==> config.mk <==
export PLATFORM = ihp-sg13g2
export DESIGN_NAME = rf8_4b_host_ctrl_flat
export DESIGN_NICKNAME = d
export VERILOG_FILES = /design/src/rtl/rf8_4b_host_ctrl_if.sv /design/src/rtl/rf8_4b_host_ctrl.sv /design/src/flat_wrapper.sv
export SDC_FILE = /design/constraint.sdc
export NUM_CORES = 1
export LEC_CHECK = 0
export ABC_AREA = 0
export BUFFER_PORTS_ARGS = -buffer_cell sg13g2_buf_4
export CORE_MARGIN = 18
export CORE_UTILIZATION = 55
export CTS_BUF_LIST = sg13g2_buf_8
export CTS_CLUSTER_DIAMETER = 30
export DETAILED_ROUTE_END_ITERATION = 6
export PLACE_DENSITY = 0.94
export SLEW_MARGIN = 10
export SYNTH_ARGS = -nofsm -noshare
export SYNTH_HDL_FRONTEND = slang
export SYNTH_SLANG_ARGS = --single-unit
==> constraint.sdc <==
create_clock -name clk -period 3.4 [get_ports clk]
set_clock_uncertainty 0.15 [all_clocks]
set_input_delay 0.68 -clock clk [delete_from_list [all_inputs] [get_ports clk]]
set_output_delay 0.68 -clock clk [all_outputs]
set_load 0.02 [all_outputs]
==> src/rtl/rf8_4b_host_ctrl_if.sv <==
// Client-side command and response channels of the 8x4 register-file controller.
// The client drives through master; the controller sits on slave.
interface rf8_4b_host_ctrl_if;
    logic       cmd_valid;
    logic       cmd_ready;
    logic       cmd_wr;
    logic [2:0] cmd_addr;
    logic [3:0] cmd_data;
    logic       rsp_valid;
    logic       rsp_ready;
    logic [3:0] rsp_data;

    modport master (
        output cmd_valid, cmd_wr, cmd_addr, cmd_data, rsp_ready,
        input  cmd_ready, rsp_valid, rsp_data
    );

    modport slave (
        input  cmd_valid, cmd_wr, cmd_addr, cmd_data, rsp_ready,
        output cmd_ready, rsp_valid, rsp_data
    );
endinterface

==> src/rtl/rf8_4b_host_ctrl.sv <==
// Owns every port of an 8-entry x 4-bit register file: optional clear sweep after
// reset, then one client read or write at a time with a held read response.
module rf8_4b_host_ctrl #(
    parameter bit         CLEAR_ON_RESET = 1'b1,
    parameter logic [3:0] INIT_VAL       = 4'h0
) (
    input  logic                      clk,
    input  logic                      rst,
    rf8_4b_host_ctrl_if.slave         bus,
    output logic                      init_busy,
    output logic [2:0]                rf_wrAddr,
    output logic [3:0]                rf_wrVal,
    output logic                      rf_wrEn,
    output logic [2:0]                rf_rdAddr,
    input  logic [3:0]                rf_rdVal
);
    typedef enum logic [2:0] {
        ST_INIT  = 3'd0,
        ST_IDLE  = 3'd1,
        ST_WRITE = 3'd2,
        ST_READ  = 3'd3,
        ST_RESP  = 3'd4
    } state_t;

    state_t     state_q, state_d;
    logic [2:0] cnt_q, cnt_d;
    logic       cmd_ready_q, cmd_ready_d;
    logic       rsp_valid_q, rsp_valid_d;
    logic [3:0] rsp_data_q, rsp_data_d;
    logic       init_busy_q, init_busy_d;
    logic       wr_en_q, wr_en_d;
    logic [2:0] wr_addr_q, wr_addr_d;
    logic [3:0] wr_val_q, wr_val_d;
    logic [2:0] rd_addr_q, rd_addr_d;

    always_ff @(posedge clk) begin
        if (rst) begin
            state_q     <= CLEAR_ON_RESET ? ST_INIT : ST_IDLE;
            cnt_q       <= 3'd0;
            cmd_ready_q <= 1'b0;
            rsp_valid_q <= 1'b0;
            rsp_data_q  <= 4'h0;
            init_busy_q <= CLEAR_ON_RESET;
            wr_en_q     <= 1'b0;
            wr_addr_q   <= 3'd0;
            wr_val_q    <= 4'h0;
            rd_addr_q   <= 3'd0;
        end else begin
            state_q     <= state_d;
            cnt_q       <= cnt_d;
            cmd_ready_q <= cmd_ready_d;
            rsp_valid_q <= rsp_valid_d;
            rsp_data_q  <= rsp_data_d;
            init_busy_q <= init_busy_d;
            wr_en_q     <= wr_en_d;
            wr_addr_q   <= wr_addr_d;
            wr_val_q    <= wr_val_d;
            rd_addr_q   <= rd_addr_d;
        end
    end

    always_comb begin
        state_d     = state_q;
        cnt_d       = cnt_q;
        cmd_ready_d = cmd_ready_q;
        rsp_valid_d = rsp_valid_q;
        rsp_data_d  = rsp_data_q;
        init_busy_d = init_busy_q;
        wr_en_d     = 1'b0;
        wr_addr_d   = wr_addr_q;
        wr_val_d    = wr_val_q;
        rd_addr_d   = rd_addr_q;

        case (state_q)
            ST_INIT: begin
                // A pending write with cnt back at 0 means entry 7 was just issued.
                if (wr_en_q && cnt_q == 3'd0) begin
                    init_busy_d = 1'b0;
                    cmd_ready_d = 1'b1;
                    state_d     = ST_IDLE;
                end else begin
                    wr_en_d     = 1'b1;
                    wr_addr_d   = cnt_q;
                    wr_val_d    = INIT_VAL;
                    cnt_d       = cnt_q + 3'd1;
                    init_busy_d = 1'b1;
                end
            end
            ST_IDLE: begin
                cmd_ready_d = 1'b1;
                if (bus.cmd_valid && cmd_ready_q) begin
                    cmd_ready_d = 1'b0;
                    if (bus.cmd_wr) begin
                        wr_en_d   = 1'b1;
                        wr_addr_d = bus.cmd_addr;
                        wr_val_d  = bus.cmd_data;
                        state_d   = ST_WRITE;
                    end else begin
                        rd_addr_d = bus.cmd_addr;
                        state_d   = ST_READ;
                    end
                end
            end
            ST_WRITE: begin
                cmd_ready_d = 1'b1;
                state_d     = ST_IDLE;
            end
            ST_READ: begin
                rsp_data_d  = rf_rdVal;
                rsp_valid_d = 1'b1;
                state_d     = ST_RESP;
            end
            ST_RESP: begin
                if (bus.rsp_ready) begin
                    rsp_valid_d = 1'b0;
                    cmd_ready_d = 1'b1;
                    state_d     = ST_IDLE;
                end
            end
            default: begin
                rsp_valid_d = 1'b0;
                init_busy_d = 1'b0;
                cmd_ready_d = 1'b1;
                state_d     = ST_IDLE;
            end
        endcase
    end

    assign bus.cmd_ready = cmd_ready_q;
    assign bus.rsp_valid = rsp_valid_q;
    assign bus.rsp_data  = rsp_data_q;
    assign init_busy     = init_busy_q;
    assign rf_wrEn       = wr_en_q;
    assign rf_wrAddr     = wr_addr_q;
    assign rf_wrVal      = wr_val_q;
    assign rf_rdAddr     = rd_addr_q;
endmodule

==> src/flat_wrapper.sv <==
// flat-port wrapper written by rule: the top's interface ports become plain ports
module rf8_4b_host_ctrl_flat 
#(
    parameter bit         CLEAR_ON_RESET = 1'b1,
    parameter logic [3:0] INIT_VAL       = 4'h0
)
  (clk, rst, init_busy, rf_wrAddr, rf_wrVal, rf_wrEn, rf_rdAddr, rf_rdVal, bus_cmd_valid, bus_cmd_wr, bus_cmd_addr, bus_cmd_data, bus_rsp_ready, bus_cmd_ready, bus_rsp_valid, bus_rsp_data);
  rf8_4b_host_ctrl_if bus_i ();
  input  logic clk;
  input  logic rst;
  output logic init_busy;
  output logic [2:0] rf_wrAddr;
  output logic [3:0] rf_wrVal;
  output logic rf_wrEn;
  output logic [2:0] rf_rdAddr;
  input  logic [3:0] rf_rdVal;
  input wire logic [$bits(bus_i.cmd_valid)-1:0] bus_cmd_valid;
  input wire logic [$bits(bus_i.cmd_wr)-1:0] bus_cmd_wr;
  input wire logic [$bits(bus_i.cmd_addr)-1:0] bus_cmd_addr;
  input wire logic [$bits(bus_i.cmd_data)-1:0] bus_cmd_data;
  input wire logic [$bits(bus_i.rsp_ready)-1:0] bus_rsp_ready;
  output wire logic [$bits(bus_i.cmd_ready)-1:0] bus_cmd_ready;
  output wire logic [$bits(bus_i.rsp_valid)-1:0] bus_rsp_valid;
  output wire logic [$bits(bus_i.rsp_data)-1:0] bus_rsp_data;
  assign bus_i.cmd_valid = bus_cmd_valid;
  assign bus_i.cmd_wr = bus_cmd_wr;
  assign bus_i.cmd_addr = bus_cmd_addr;
  assign bus_i.cmd_data = bus_cmd_data;
  assign bus_i.rsp_ready = bus_rsp_ready;
  assign bus_cmd_ready = bus_i.cmd_ready;
  assign bus_rsp_valid = bus_i.rsp_valid;
  assign bus_rsp_data = bus_i.rsp_data;
  rf8_4b_host_ctrl #(.CLEAR_ON_RESET(CLEAR_ON_RESET), .INIT_VAL(INIT_VAL)) u_core (.clk(clk), .rst(rst), .bus(bus_i), .init_busy(init_busy), .rf_wrAddr(rf_wrAddr), .rf_wrVal(rf_wrVal), .rf_wrEn(rf_wrEn), .rf_rdAddr(rf_rdAddr), .rf_rdVal(rf_rdVal));
endmodule
==> run_results.csv, run 1 <==
group,metric,value,unit
clock_tree,numCtsBuffers,5,
floorplanning,coreArea,3832,sq um
clock_tree,cts_buffer_depth,2,
drt,vias,1176,
synthesis,synth_xor_xnor_area_share,0.6436,%
global_routing,grt_remaining_overflow,0,
critical_path,critPathMaxFanout,8,
min_path,hold_path_depth,2,
synthesis,synth_cell_types,28,
layout,multi_input_area,956.2,sq um
floorplanning,io_pins,34,
clock_tree,insertion_delay,0.14,ns
critical_path,cp.required,3.26,ns
sta,drv_fanout,0,
power_and_ir_drop,leakagePower,74.68,nW
layout,final_util,78.50,%
clock_tree,cts_tree,"done",
sta,slew_violations,0,
synthesis,ys_seq_elements,24,
clock_tree,cts_setup_buffers,0,
critical_path,reg2reg_to,"u_core.rf_wrVal[3]",
floorplanning,n_tap_cell,0,
layout,drive_gt1_share,21.67,%
synthesis,avgSynthCellArea,16.11,sq um
layout,num_antenna_cells,0,
critical_path,r2r_setup_slack,2.04,ns
layout,layout.nets,221,
drt,ant_nets,0,
clock_tree,h-tree-depth,2,
sta,fin_ws,1.753,ns
place,dpl.hpwl,3690,microns
sta,rsz0062_at_grt,"no",
critical_path,path_buf_inv,2,
critical_path,cp_slowest_cell,"nand4_1",
critical_path,cp.arrival,1.51,ns
synthesis,yosys_most_used_dff,"dfrbpq_1",
layout,syn2layout_area_growth,33.39,%
critical_path,crit_chain,"buf_4, and2_1, nand4_1, buf_1, a21o_1, a21oi_1",
floorplanning,die_h,100.0,microns
synthesis,synth_area,2255,sq um
global_routing,antenna_found_initial,0,
sta,hold_viol,0,
floorplanning,fp-row-count,16,
drt,routed_wl,4452,microns
drt,drtIter0Drc,86,
synthesis,synth_compound_area_share,17.22,%
critical_path,reg2reg_depth,6,
sta,period_needed,1.647,ns
synthesis,synth_simple_gate_area_share,24.54,%
drt,post_drt_wl_per_cell,21.93,microns
sta,worst_pin_slew,0.2600,ns
synthesis,netlist_instances,140,
layout,regArea,1176,sq um
power_and_ir_drop,power_density,303.7,nW/um^2
global_routing,grt_usage,6.964,%
synthesis,ys_seq_area_share,52.13,%
power_and_ir_drop,ir_drop,0.003369,V
clock_tree,clk_pin_slew_worst_paths,0.03,ns
sta,timing.final.crit_share,48.45,%
place,dpl_worst_slack,1.626,ns
clock_tree,hold_buffers,0,
clock_tree,clock-sinks,24,
sta,fmax,607.0,MHz
clock_tree,cts_resized,0,
sta,setup_viol,0,
floorplanning,die-width,100.0,microns
critical_path,startpoint_type,"primary input",
min_path,hold_class,"reg2reg",
drt,drc_errors,0,
critical_path,cp_top_family,"simple AND/OR/NAND/NOR gates",
drt,dr.pass1.iters,4,
global_routing,grt_pass1_wl,7322,microns
min_path,min_to,"u_core.bus.rsp_data[1]",
flow_run,cap_violations,0,
critical_path,cp-end-kind,"flop",
clock_tree,cts-root-buf,"buf_8",
min_path,hp-start,"u_core.bus.rsp_data[1]",
layout,num-fill-cells,151,
synthesis,ys.warnings.count,1,
place,place.gp.congestion,0.5107,
drt,viasPerCell,5.793,
place,io_buffers,33,
critical_path,path_class,"in2reg",
floorplanning,start_util,58.85,%
synthesis,muxShareOfSynthArea,0,%
sta,max_slew_margin,89.63,%
global_routing,grt_pass1_vias,1152,
floorplanning,die_area,10010,sq um
global_routing,grt_max_degree,9,
synthesis,synth_comb_area_leader,"simple AND/OR/NAND/NOR gates",
critical_path,cpPeakStageDelay,0.25,ns
critical_path,reg2reg_from,"u_core.state_q[1]",
sta,timing.setup.tns,0,ns
run_status,outcome,"finished clean",
==> report_power, final <==
part           internal, mW  switching [mW]
combinational         0.112           0.145
sequential            0.452          0.0298
clock                 0.108          0.0660
==> registers in the layout, indices dropped and copies added, names as in the netlist <==
signal and cells:
u_core.rf_wrEn 1, u_core.rf_wrVal 4, u_core.rf_rdAddr 3, u_core.init_busy 1
u_core.bus.rsp_data 4, u_core.rf_wrAddr 3, u_core.bus.cmd_ready 1, u_core.bus.rsp_valid 1
u_core.state_q 3, u_core.cnt_q 3
==> routing by layer <==
layer,vias to the layer above,routed length [microns],GRT usage (%),part of all wire [%]
Metal4,0,147,0.1506,3.3
Metal5,-,0,0,0
Metal3,33,1575,8.849,35
Metal1,614,-,-,-
Metal2,529,2729,20.33,61
==> layout by cell type, fill, tap and decap left out, drive strengths merged, types with 2 or more instances in the layout <==
master,count
a21o,5
a21oi,20
a221oi,4
and2,3
buf,47
dfrbpq,24
inv,7
nand2,16
nand2b,5
nand3,11
nor2,8
nor2b,2
nor3,13
nor4,2
o21ai,7
tiehi,24
==> per-stage QoR <==
step	hold WS, ns	area, sq um	total power [mW]	std cells
after floorplan	0.1490	2422	0.6467	163
final	0.1519	3008	0.9137	203
after CTS	0.1549	3008	0.9153	203
after detailed placement	0.1469	2890	0.7395	198
after global routing	0.1681	3008	0.9629	203
after global placement	0.1393	2890	0.7294	198
==> how the worst max path moves through the flow <==
stage,to,slack (ns),depth (start not counted),startpoint
floorplan,u_core.rf_wrVal[1],1.89,5,bus_cmd_valid
global placement,u_core.rf_wrVal[1],1.66,6,bus_cmd_valid
detailed placement,u_core.rf_wrVal[0],1.63,6,bus_cmd_valid
CTS,u_core.rf_wrVal[0],1.77,6,bus_cmd_valid
global route,u_core.rf_wrVal[3],1.68,6,bus_cmd_valid
finish,u_core.rf_wrVal[3],1.75,6,bus_cmd_valid
==> cell families (layout without fill, tap and decap cells) <==
family,Yosys count,in the layout
AO/OA/AOI/OAI,37,37
XOR/XNOR,1,1
buffers and inverters,14,54
flip-flops,24,24
AND/OR/NAND/NOR,63,63
other,1,24
==> worst reg2reg max path: cells and delay by family, from the launching register on <==
kind / cells / stage delay [ns]
compound gates: 2 / 0.21
simple gates: 1 / 0.23
buf+inv: 3 / 0.43
flops: 1 / 0.21
==> synth_stat cells (all sizes together) (2+ instances only) <==
library cell	number	area (sq um)
a21o	5	63.50
a21oi	20	192.3
a221oi	4	58.06
and2	3	27.22
buf	7	76.20
dfrbpq	24	1176
inv	7	39.92
nand2	16	116.1
nand2b	5	45.36
nand3	11	99.79
nor2	8	58.06
nor2b	2	21.77
nor3	13	117.9
nor4	2	32.66
o21ai	7	63.50
==> final cells by class <==
type                       count  area share [%]
clock buffer                   5           3.920
inverter                       7           1.327
multi-input combinational    101           31.79
sequential                    24           39.08
tie                           24           5.790
timing repair buffer          42           18.09
Power figures use the tool's default switching activity.
==> inputs of run 2 (changes only) <==
--- a/config.mk
+++ b/config.mk
@@ -5,14 +5,14 @@
 export SDC_FILE = /design/constraint.sdc
 export NUM_CORES = 1
 export LEC_CHECK = 0
-export ABC_AREA = 0
+export ABC_AREA = 1
 export BUFFER_PORTS_ARGS = -buffer_cell sg13g2_buf_4
 export CORE_MARGIN = 18
-export CORE_UTILIZATION = 55
+export CORE_UTILIZATION = 49
 export CTS_BUF_LIST = sg13g2_buf_8
 export CTS_CLUSTER_DIAMETER = 30
 export DETAILED_ROUTE_END_ITERATION = 6
-export PLACE_DENSITY = 0.94
+export PLACE_DENSITY = 0.9
 export SLEW_MARGIN = 10
 export SYNTH_ARGS = -nofsm -noshare
 export SYNTH_HDL_FRONTEND = slang
==> constraint.sdc (replaced) <==
create_clock -name clk -period 1.5 [get_ports clk]
set_clock_uncertainty 0.15 [all_clocks]
set_input_delay 0.3 -clock clk [delete_from_list [all_inputs] [get_ports clk]]
set_output_delay 0.3 -clock clk [all_outputs]
set_load 0.02 [all_outputs]
==> run_results.csv, run 2 <==
group,metric,value,unit
run_status,outcome,"finished clean",
layout,layout_common_cells,"buf_4 (33), nand2_1 (29), dfrbpq_1 (24), tiehi (24), inv_1 (20)",
synthesis,yosys_most_used_dff,"dfrbpq_1",
global_routing,antenna_found_initial,0,
synthesis,synth_cell_types,19,
layout,drive_gt1_share,21.43,%
drt,viasPerCell,5.176,
clock_tree,h-tree-depth,2,
flow_run,cap_violations,0,
drt,ant_nets,0,
layout,num_antenna_cells,0,
clock_tree,cts_setup_buffers,0,
power_and_ir_drop,ir_drop,0.009722,V
drt,routed_wl,4087,microns
critical_path,cp.arrival,1.14,ns
sta,slew_violations,0,
layout,layout_commonest_cell,"buf_4",
clock_tree,insertion_delay,0.14,ns
floorplanning,die_h,103.0,microns
floorplanning,n_tap_cell,0,
layout,syn2layout_area_growth,34.21,%
synthesis,netlist_instances,148,
global_routing,grt_pass1_vias,1168,
synthesis,ys.warnings.count,1,
sta,worst_pin_slew,0.1789,ns
sta,timing.final.crit_share,85.03,%
sta,fin_ws,0.2245,ns
drt,drtIter0Drc,75,
drt,drc_errors,0,
global_routing,grt_pass1_wl,7113,microns
floorplanning,start_util,51.33,%
global_routing,grt_max_degree,9,
floorplanning,io_pins,34,
place,dpl_worst_slack,0.2304,ns
floorplanning,die-width,103.0,microns
synthesis,synth_top_area_share,53.42,%
critical_path,startpoint_type,"flop",
sta,hold_viol,0,
synthesis,synth_area_leaders,"dfrbpq_1 (53%), nand2_1 (9.6%), a21oi_1 (6.6%)",
critical_path,cp.required,1.37,ns
drt,vias,1087,
layout,num-fill-cells,212,
critical_path,reg2reg_depth,7,
global_routing,grt_remaining_overflow,0,
sta,max_slew_margin,92.86,%
synthesis,synth_area,2201,sq um
power_and_ir_drop,leakagePower,102.1,nW
layout,design_area,2954,sq um
critical_path,cp-end-kind,"flop",
clock_tree,cts_tree,"done",
floorplanning,fp-row-count,17,
synthesis,synth_area_leader_cell,"dfrbpq_1",
clock_tree,cts-root-buf,"buf_8",
place,place.gp.congestion,0.5029,
clock_tree,clock-sinks,24,
clock_tree,cts_resized,0,
clock_tree,hold_buffers,0,
place,dpl.hpwl,3318,microns
synthesis,ys_seq_area_share,53.42,%
sta,period_needed,1.276,ns
sta,fmax,784.0,MHz
clock_tree,cts_buffer_depth,2,
sta,rsz0062_at_grt,"no",
power_and_ir_drop,power_density,776.2,nW/um^2
clock_tree,clk_pin_slew_worst_paths,0.03,ns
critical_path,critPathMaxFanout,7,
place,placed_cells,205,
layout,layout.nets,228,
drt,post_drt_wl_per_cell,19.46,microns
synthesis,synth.most_common_cell,"nand2_1",
sta,drv_fanout,0,
drt,dr.pass1.iters,4,
place,io_buffers,33,
min_path,hold_class,"reg2reg",
floorplanning,coreArea,4287,sq um
place,dpl_cell_area,2836,sq um
floorplanning,die_area,10610,sq um
min_path,hold_path_depth,2,
critical_path,path_class,"reg2reg",
sta,timing.setup.tns,0,ns
global_routing,grt_usage,6.229,%
synthesis,synth_common_cells,"nand2_1 (29), dfrbpq_1 (24), inv_1 (20)",
clock_tree,numCtsBuffers,5,
layout,fin_cells,210,
synthesis,avgSynthCellArea,14.87,sq um
layout,final_util,68.90,%
sta,setup_viol,0,
synthesis,ys_seq_elements,24,
[run 2: routing by layer]
| metal | global-route usage, % | routed length, microns |
|---|---|---|
| Metal5 | 0 | 0 |
| Metal4 | 0 | 138 |
| Metal3 | 8.998 | 1694 |
| Metal2 | 17.02 | 2253 |
[run 2: path summary, 6_finish.rpt]
path / from / to / slack (ns)
worst max-delay path: u_core.state_q[0] / u_core.rf_wrVal[0] / 0.22
worst min-delay path: u_core.bus.rsp_data[3] / u_core.bus.rsp_data[3] / 0.14
worst max register to register: u_core.state_q[0] / u_core.rf_wrVal[0] / 0.22
worst min register to register: u_core.bus.rsp_data[3] / u_core.bus.rsp_data[3] / 0.14
[run 2: layout make-up]
class | count | area, sq um | share of cell area (%)
Multi-Input combinational cell | 97 | 843.7 | 28.56
Timing Repair Buffer | 39 | 522.5 | 17.69
Sequential cell | 24 | 1176 | 39.80
Inverter | 21 | 119.8 | 4.054
Clock buffer | 5 | 117.9 | 3.993
Tie cell | 24 | 174.2 | 5.897
[run 2: critical path, stage by stage, from the launching register on]
cell	delay [ns]
dfrbpq_1	0.27
inv_4	0.05
nor3_2	0.15
nand3_1	0.18
buf_1	0.17
nand3_1	0.06
nand2_1	0.06
nor2b_1	0.06
[run 2: logic make-up (layout without fill, tap and decap cells)]
family,after synthesis,in the layout,share of synthesized area (%)
buffers and inverters,26,65,7.914
other,1,24,0.3298
AOI/OAI and AO/OA,23,23,9.728
DFF,24,24,53.42
and+or+nand+nor,74,74,28.61
[run 2: per-stage QoR]
step	total power, mW	hold WS [ns]
after CTS	2.304	0.1449
final	2.293	0.1395
after floorplan	1.650	0.1332
after detailed placement	1.899	0.1365
after global routing	2.454	0.1643
after global placement	1.868	0.1275
[run 2: report_power, final]
part	internal (mW)	switching, mW
clock network	0.246	0.153
registers	1.09	0.0796
logic	0.346	0.380
total	1.68	0.613
==> inputs of run 3 (changes only) <==
--- a/config.mk
+++ b/config.mk
@@ -12,7 +12,7 @@
 export CTS_BUF_LIST = sg13g2_buf_8
 export CTS_CLUSTER_DIAMETER = 30
 export DETAILED_ROUTE_END_ITERATION = 6
-export PLACE_DENSITY = 0.9
+export PLACE_DENSITY = 0.79
 export SLEW_MARGIN = 10
 export SYNTH_ARGS = -nofsm -noshare
 export SYNTH_HDL_FRONTEND = slang
==> run_results.csv, run 3 (synthesis gave the netlist of run 2 again) <==
group,metric,value,unit
clock_tree,h-tree-depth,2,
flow_run,cap_violations,0,
drt,routed_wl,4178,microns
global_routing,metal2_usage,16.01,%
critical_path,path_buf_inv,2,
critical_path,critPathMaxFanout,6,
clock_tree,cts-root-buf,"buf_8",
sta,fin_ws,0.1405,ns
clock_tree,hold_buffers,0,
min_path,hold_path_depth,2,
sta,hold_viol,0,
place,place.gp.congestion,0.4766,
layout,layout.nets,229,
layout,syn2layout_area_growth,34.54,%
critical_path,r2r_setup_slack,0.14,ns
sta,drv_fanout,0,
sta,period_needed,1.360,ns
critical_path,reg2reg_to,"u_core.rf_wrVal[3]",
clock_tree,clock-sinks,24,
clock_tree,insertion_delay,0.14,ns
critical_path,cp-end-kind,"flop",
place,dpl_worst_slack,0.1628,ns
power_and_ir_drop,ir_drop,0.007211,V
layout,num_antenna_cells,0,
floorplanning,fp-row-count,17,
sta,fmax,735.6,MHz
clock_tree,numCtsBuffers,5,
floorplanning,die_area,10610,sq um
clock_tree,clk_pin_slew_worst_paths,0.03,ns
critical_path,cp_slowest_cell,"nand3_1",
power_and_ir_drop,leakagePower,99.08,nW
place,io_buffers,33,
drt,post_drt_wl_per_cell,19.80,microns
drt,viasPerCell,5.090,
critical_path,cpPeakStageDelay,0.28,ns
min_path,min_to,"u_core.bus.rsp_data[1]",
critical_path,path_class,"reg2reg",
floorplanning,io_pins,34,
floorplanning,coreArea,4287,sq um
global_routing,busiest_layer,"Metal2",
power_and_ir_drop,power_density,773.4,nW/um^2
drt,drtIter0Drc,50,
global_routing,grt_pass1_vias,1083,
layout,drive_gt1_share,21.33,%
global_routing,antenna_found_initial,0,
critical_path,cp_top_family,"simple AND/OR/NAND/NOR gates",
drt,vias,1074,
min_path,hp-start,"u_core.bus.rsp_data[1]",
sta,setup_viol,0,
sta,worst_pin_slew,0.2497,ns
sta,timing.setup.tns,0,ns
place,dpl.hpwl,3496,microns
floorplanning,start_util,51.33,%
drt,dr_wl_metal4,62,microns
drt,drc_errors,0,
clock_tree,cts_buffer_depth,2,
global_routing,grt_remaining_overflow,0,
place,placed_cells,206,
sta,max_slew_margin,90.04,%
sta,timing.final.crit_share,90.63,%
clock_tree,cts_resized,0,
floorplanning,die_h,103.0,microns
critical_path,cp.required,1.37,ns
drt,ant_nets,0,
layout,design_area,2961,sq um
floorplanning,die-width,103.0,microns
global_routing,grt_usage,5.934,%
critical_path,reg2reg_depth,7,
critical_path,crit_chain,"inv_4, nor3_2, nand3_1, buf_1, nand3_1, nand2_1, nor2b_1",
global_routing,grt_max_degree,9,
global_routing,metal4_usage,0,%
run_status,outcome,"finished clean",
global_routing,grt_pass1_wl,6724,microns
critical_path,reg2reg_from,"u_core.state_q[0]",
clock_tree,cts_tree,"done",
critical_path,cp.arrival,1.23,ns
clock_tree,cts_setup_buffers,0,
global_routing,globalRoutemetal3Util,8.727,%
layout,layout_common_cells,"buf_4 (33), nand2_1 (29), dfrbpq_1 (24), tiehi (24), inv_1 (20)",
sta,slew_violations,0,
drt,wl_metal3,1754,microns
place,dpl_cell_area,2843,sq um
layout,layout_commonest_cell,"buf_4",
critical_path,startpoint_type,"flop",
critical_path,critical_path.most_common_cell,"nand3_1",
drt,dr.pass1.iters,4,
drt,wl_metal2,2362,microns
sta,rsz0062_at_grt,"no",
min_path,hold_class,"reg2reg",
floorplanning,n_tap_cell,0,
layout,fin_cells,211,
run 3: cell types whose count changed in the layout (fill, tap and decap cells not counted):
cell	previous run	this run
buf_1	6	7
run 3: worst register-to-register path, stage delays in order, from the launching register on:
cell and delay (ns):
dfrbpq_1 0.27, inv_4 0.05, nor3_2 0.16, nand3_1 0.28, buf_1 0.16, nand3_1 0.05
nand2_1 0.06, nor2b_1 0.05
run 3: layout make-up:
| type | instances | area (sq um) |
|---|---|---|
| Inverter | 21 | 119.8 |
| Clock buffer | 5 | 117.9 |
| Tie cell | 24 | 174.2 |
| Fill cell | 224 | 1326 |
| Multi-Input combinational cell | 97 | 843.7 |
| Sequential cell | 24 | 1176 |
| Timing Repair Buffer | 40 | 529.8 |
run 3: routing by layer:
| metal | part of all wire [%] | vias up |
|---|---|---|
| Metal1 | - | 594 |
| Metal2 | 57 | 460 |
| Metal3 | 42 | 20 |
| Metal4 | 1.5 | 0 |
| Metal5 | 0 | - |
run 3: how the worst max path moves through the flow:
stage,to,cells past startpoint,slack [ns],from
global placement,u_core.rf_wrVal[2],8,0.23,bus_cmd_valid
CTS,u_core.rf_wrVal[1],7,0.14,u_core.state_q[0]
finish,u_core.rf_wrVal[3],7,0.14,u_core.state_q[0]
global route,u_core.rf_wrVal[1],7,0.01,u_core.state_q[0]
detailed placement,u_core.rf_wrVal[1],7,0.16,u_core.state_q[0]
floorplan,u_core.rf_wrAddr[0],7,0.46,bus_cmd_valid
run 3: where the power goes:
| group | switching [mW] | internal, mW |
|---|---|---|
| clock | 0.149 | 0.246 |
| combinational | 0.380 | 0.352 |
| sequential | 0.0748 | 1.09 |
| total | 0.605 | 1.69 |
run 3: through the flow:
| step | hold WS, ns | power (mW) | util (%) |
|---|---|---|---|
| 2_1_floorplan | 0.1332 | 1.650 | - |
| 3_3_place_gp | 0.1274 | 1.875 | 66.31 |
| 3_5_place_dp | 0.1303 | 1.905 | 66.31 |
| 4_1_cts | 0.1390 | 2.308 | 69.06 |
| 5_1_grt | 0.1554 | 2.422 | 69.06 |
| 6_report | 0.1390 | 2.290 | 69.06 |
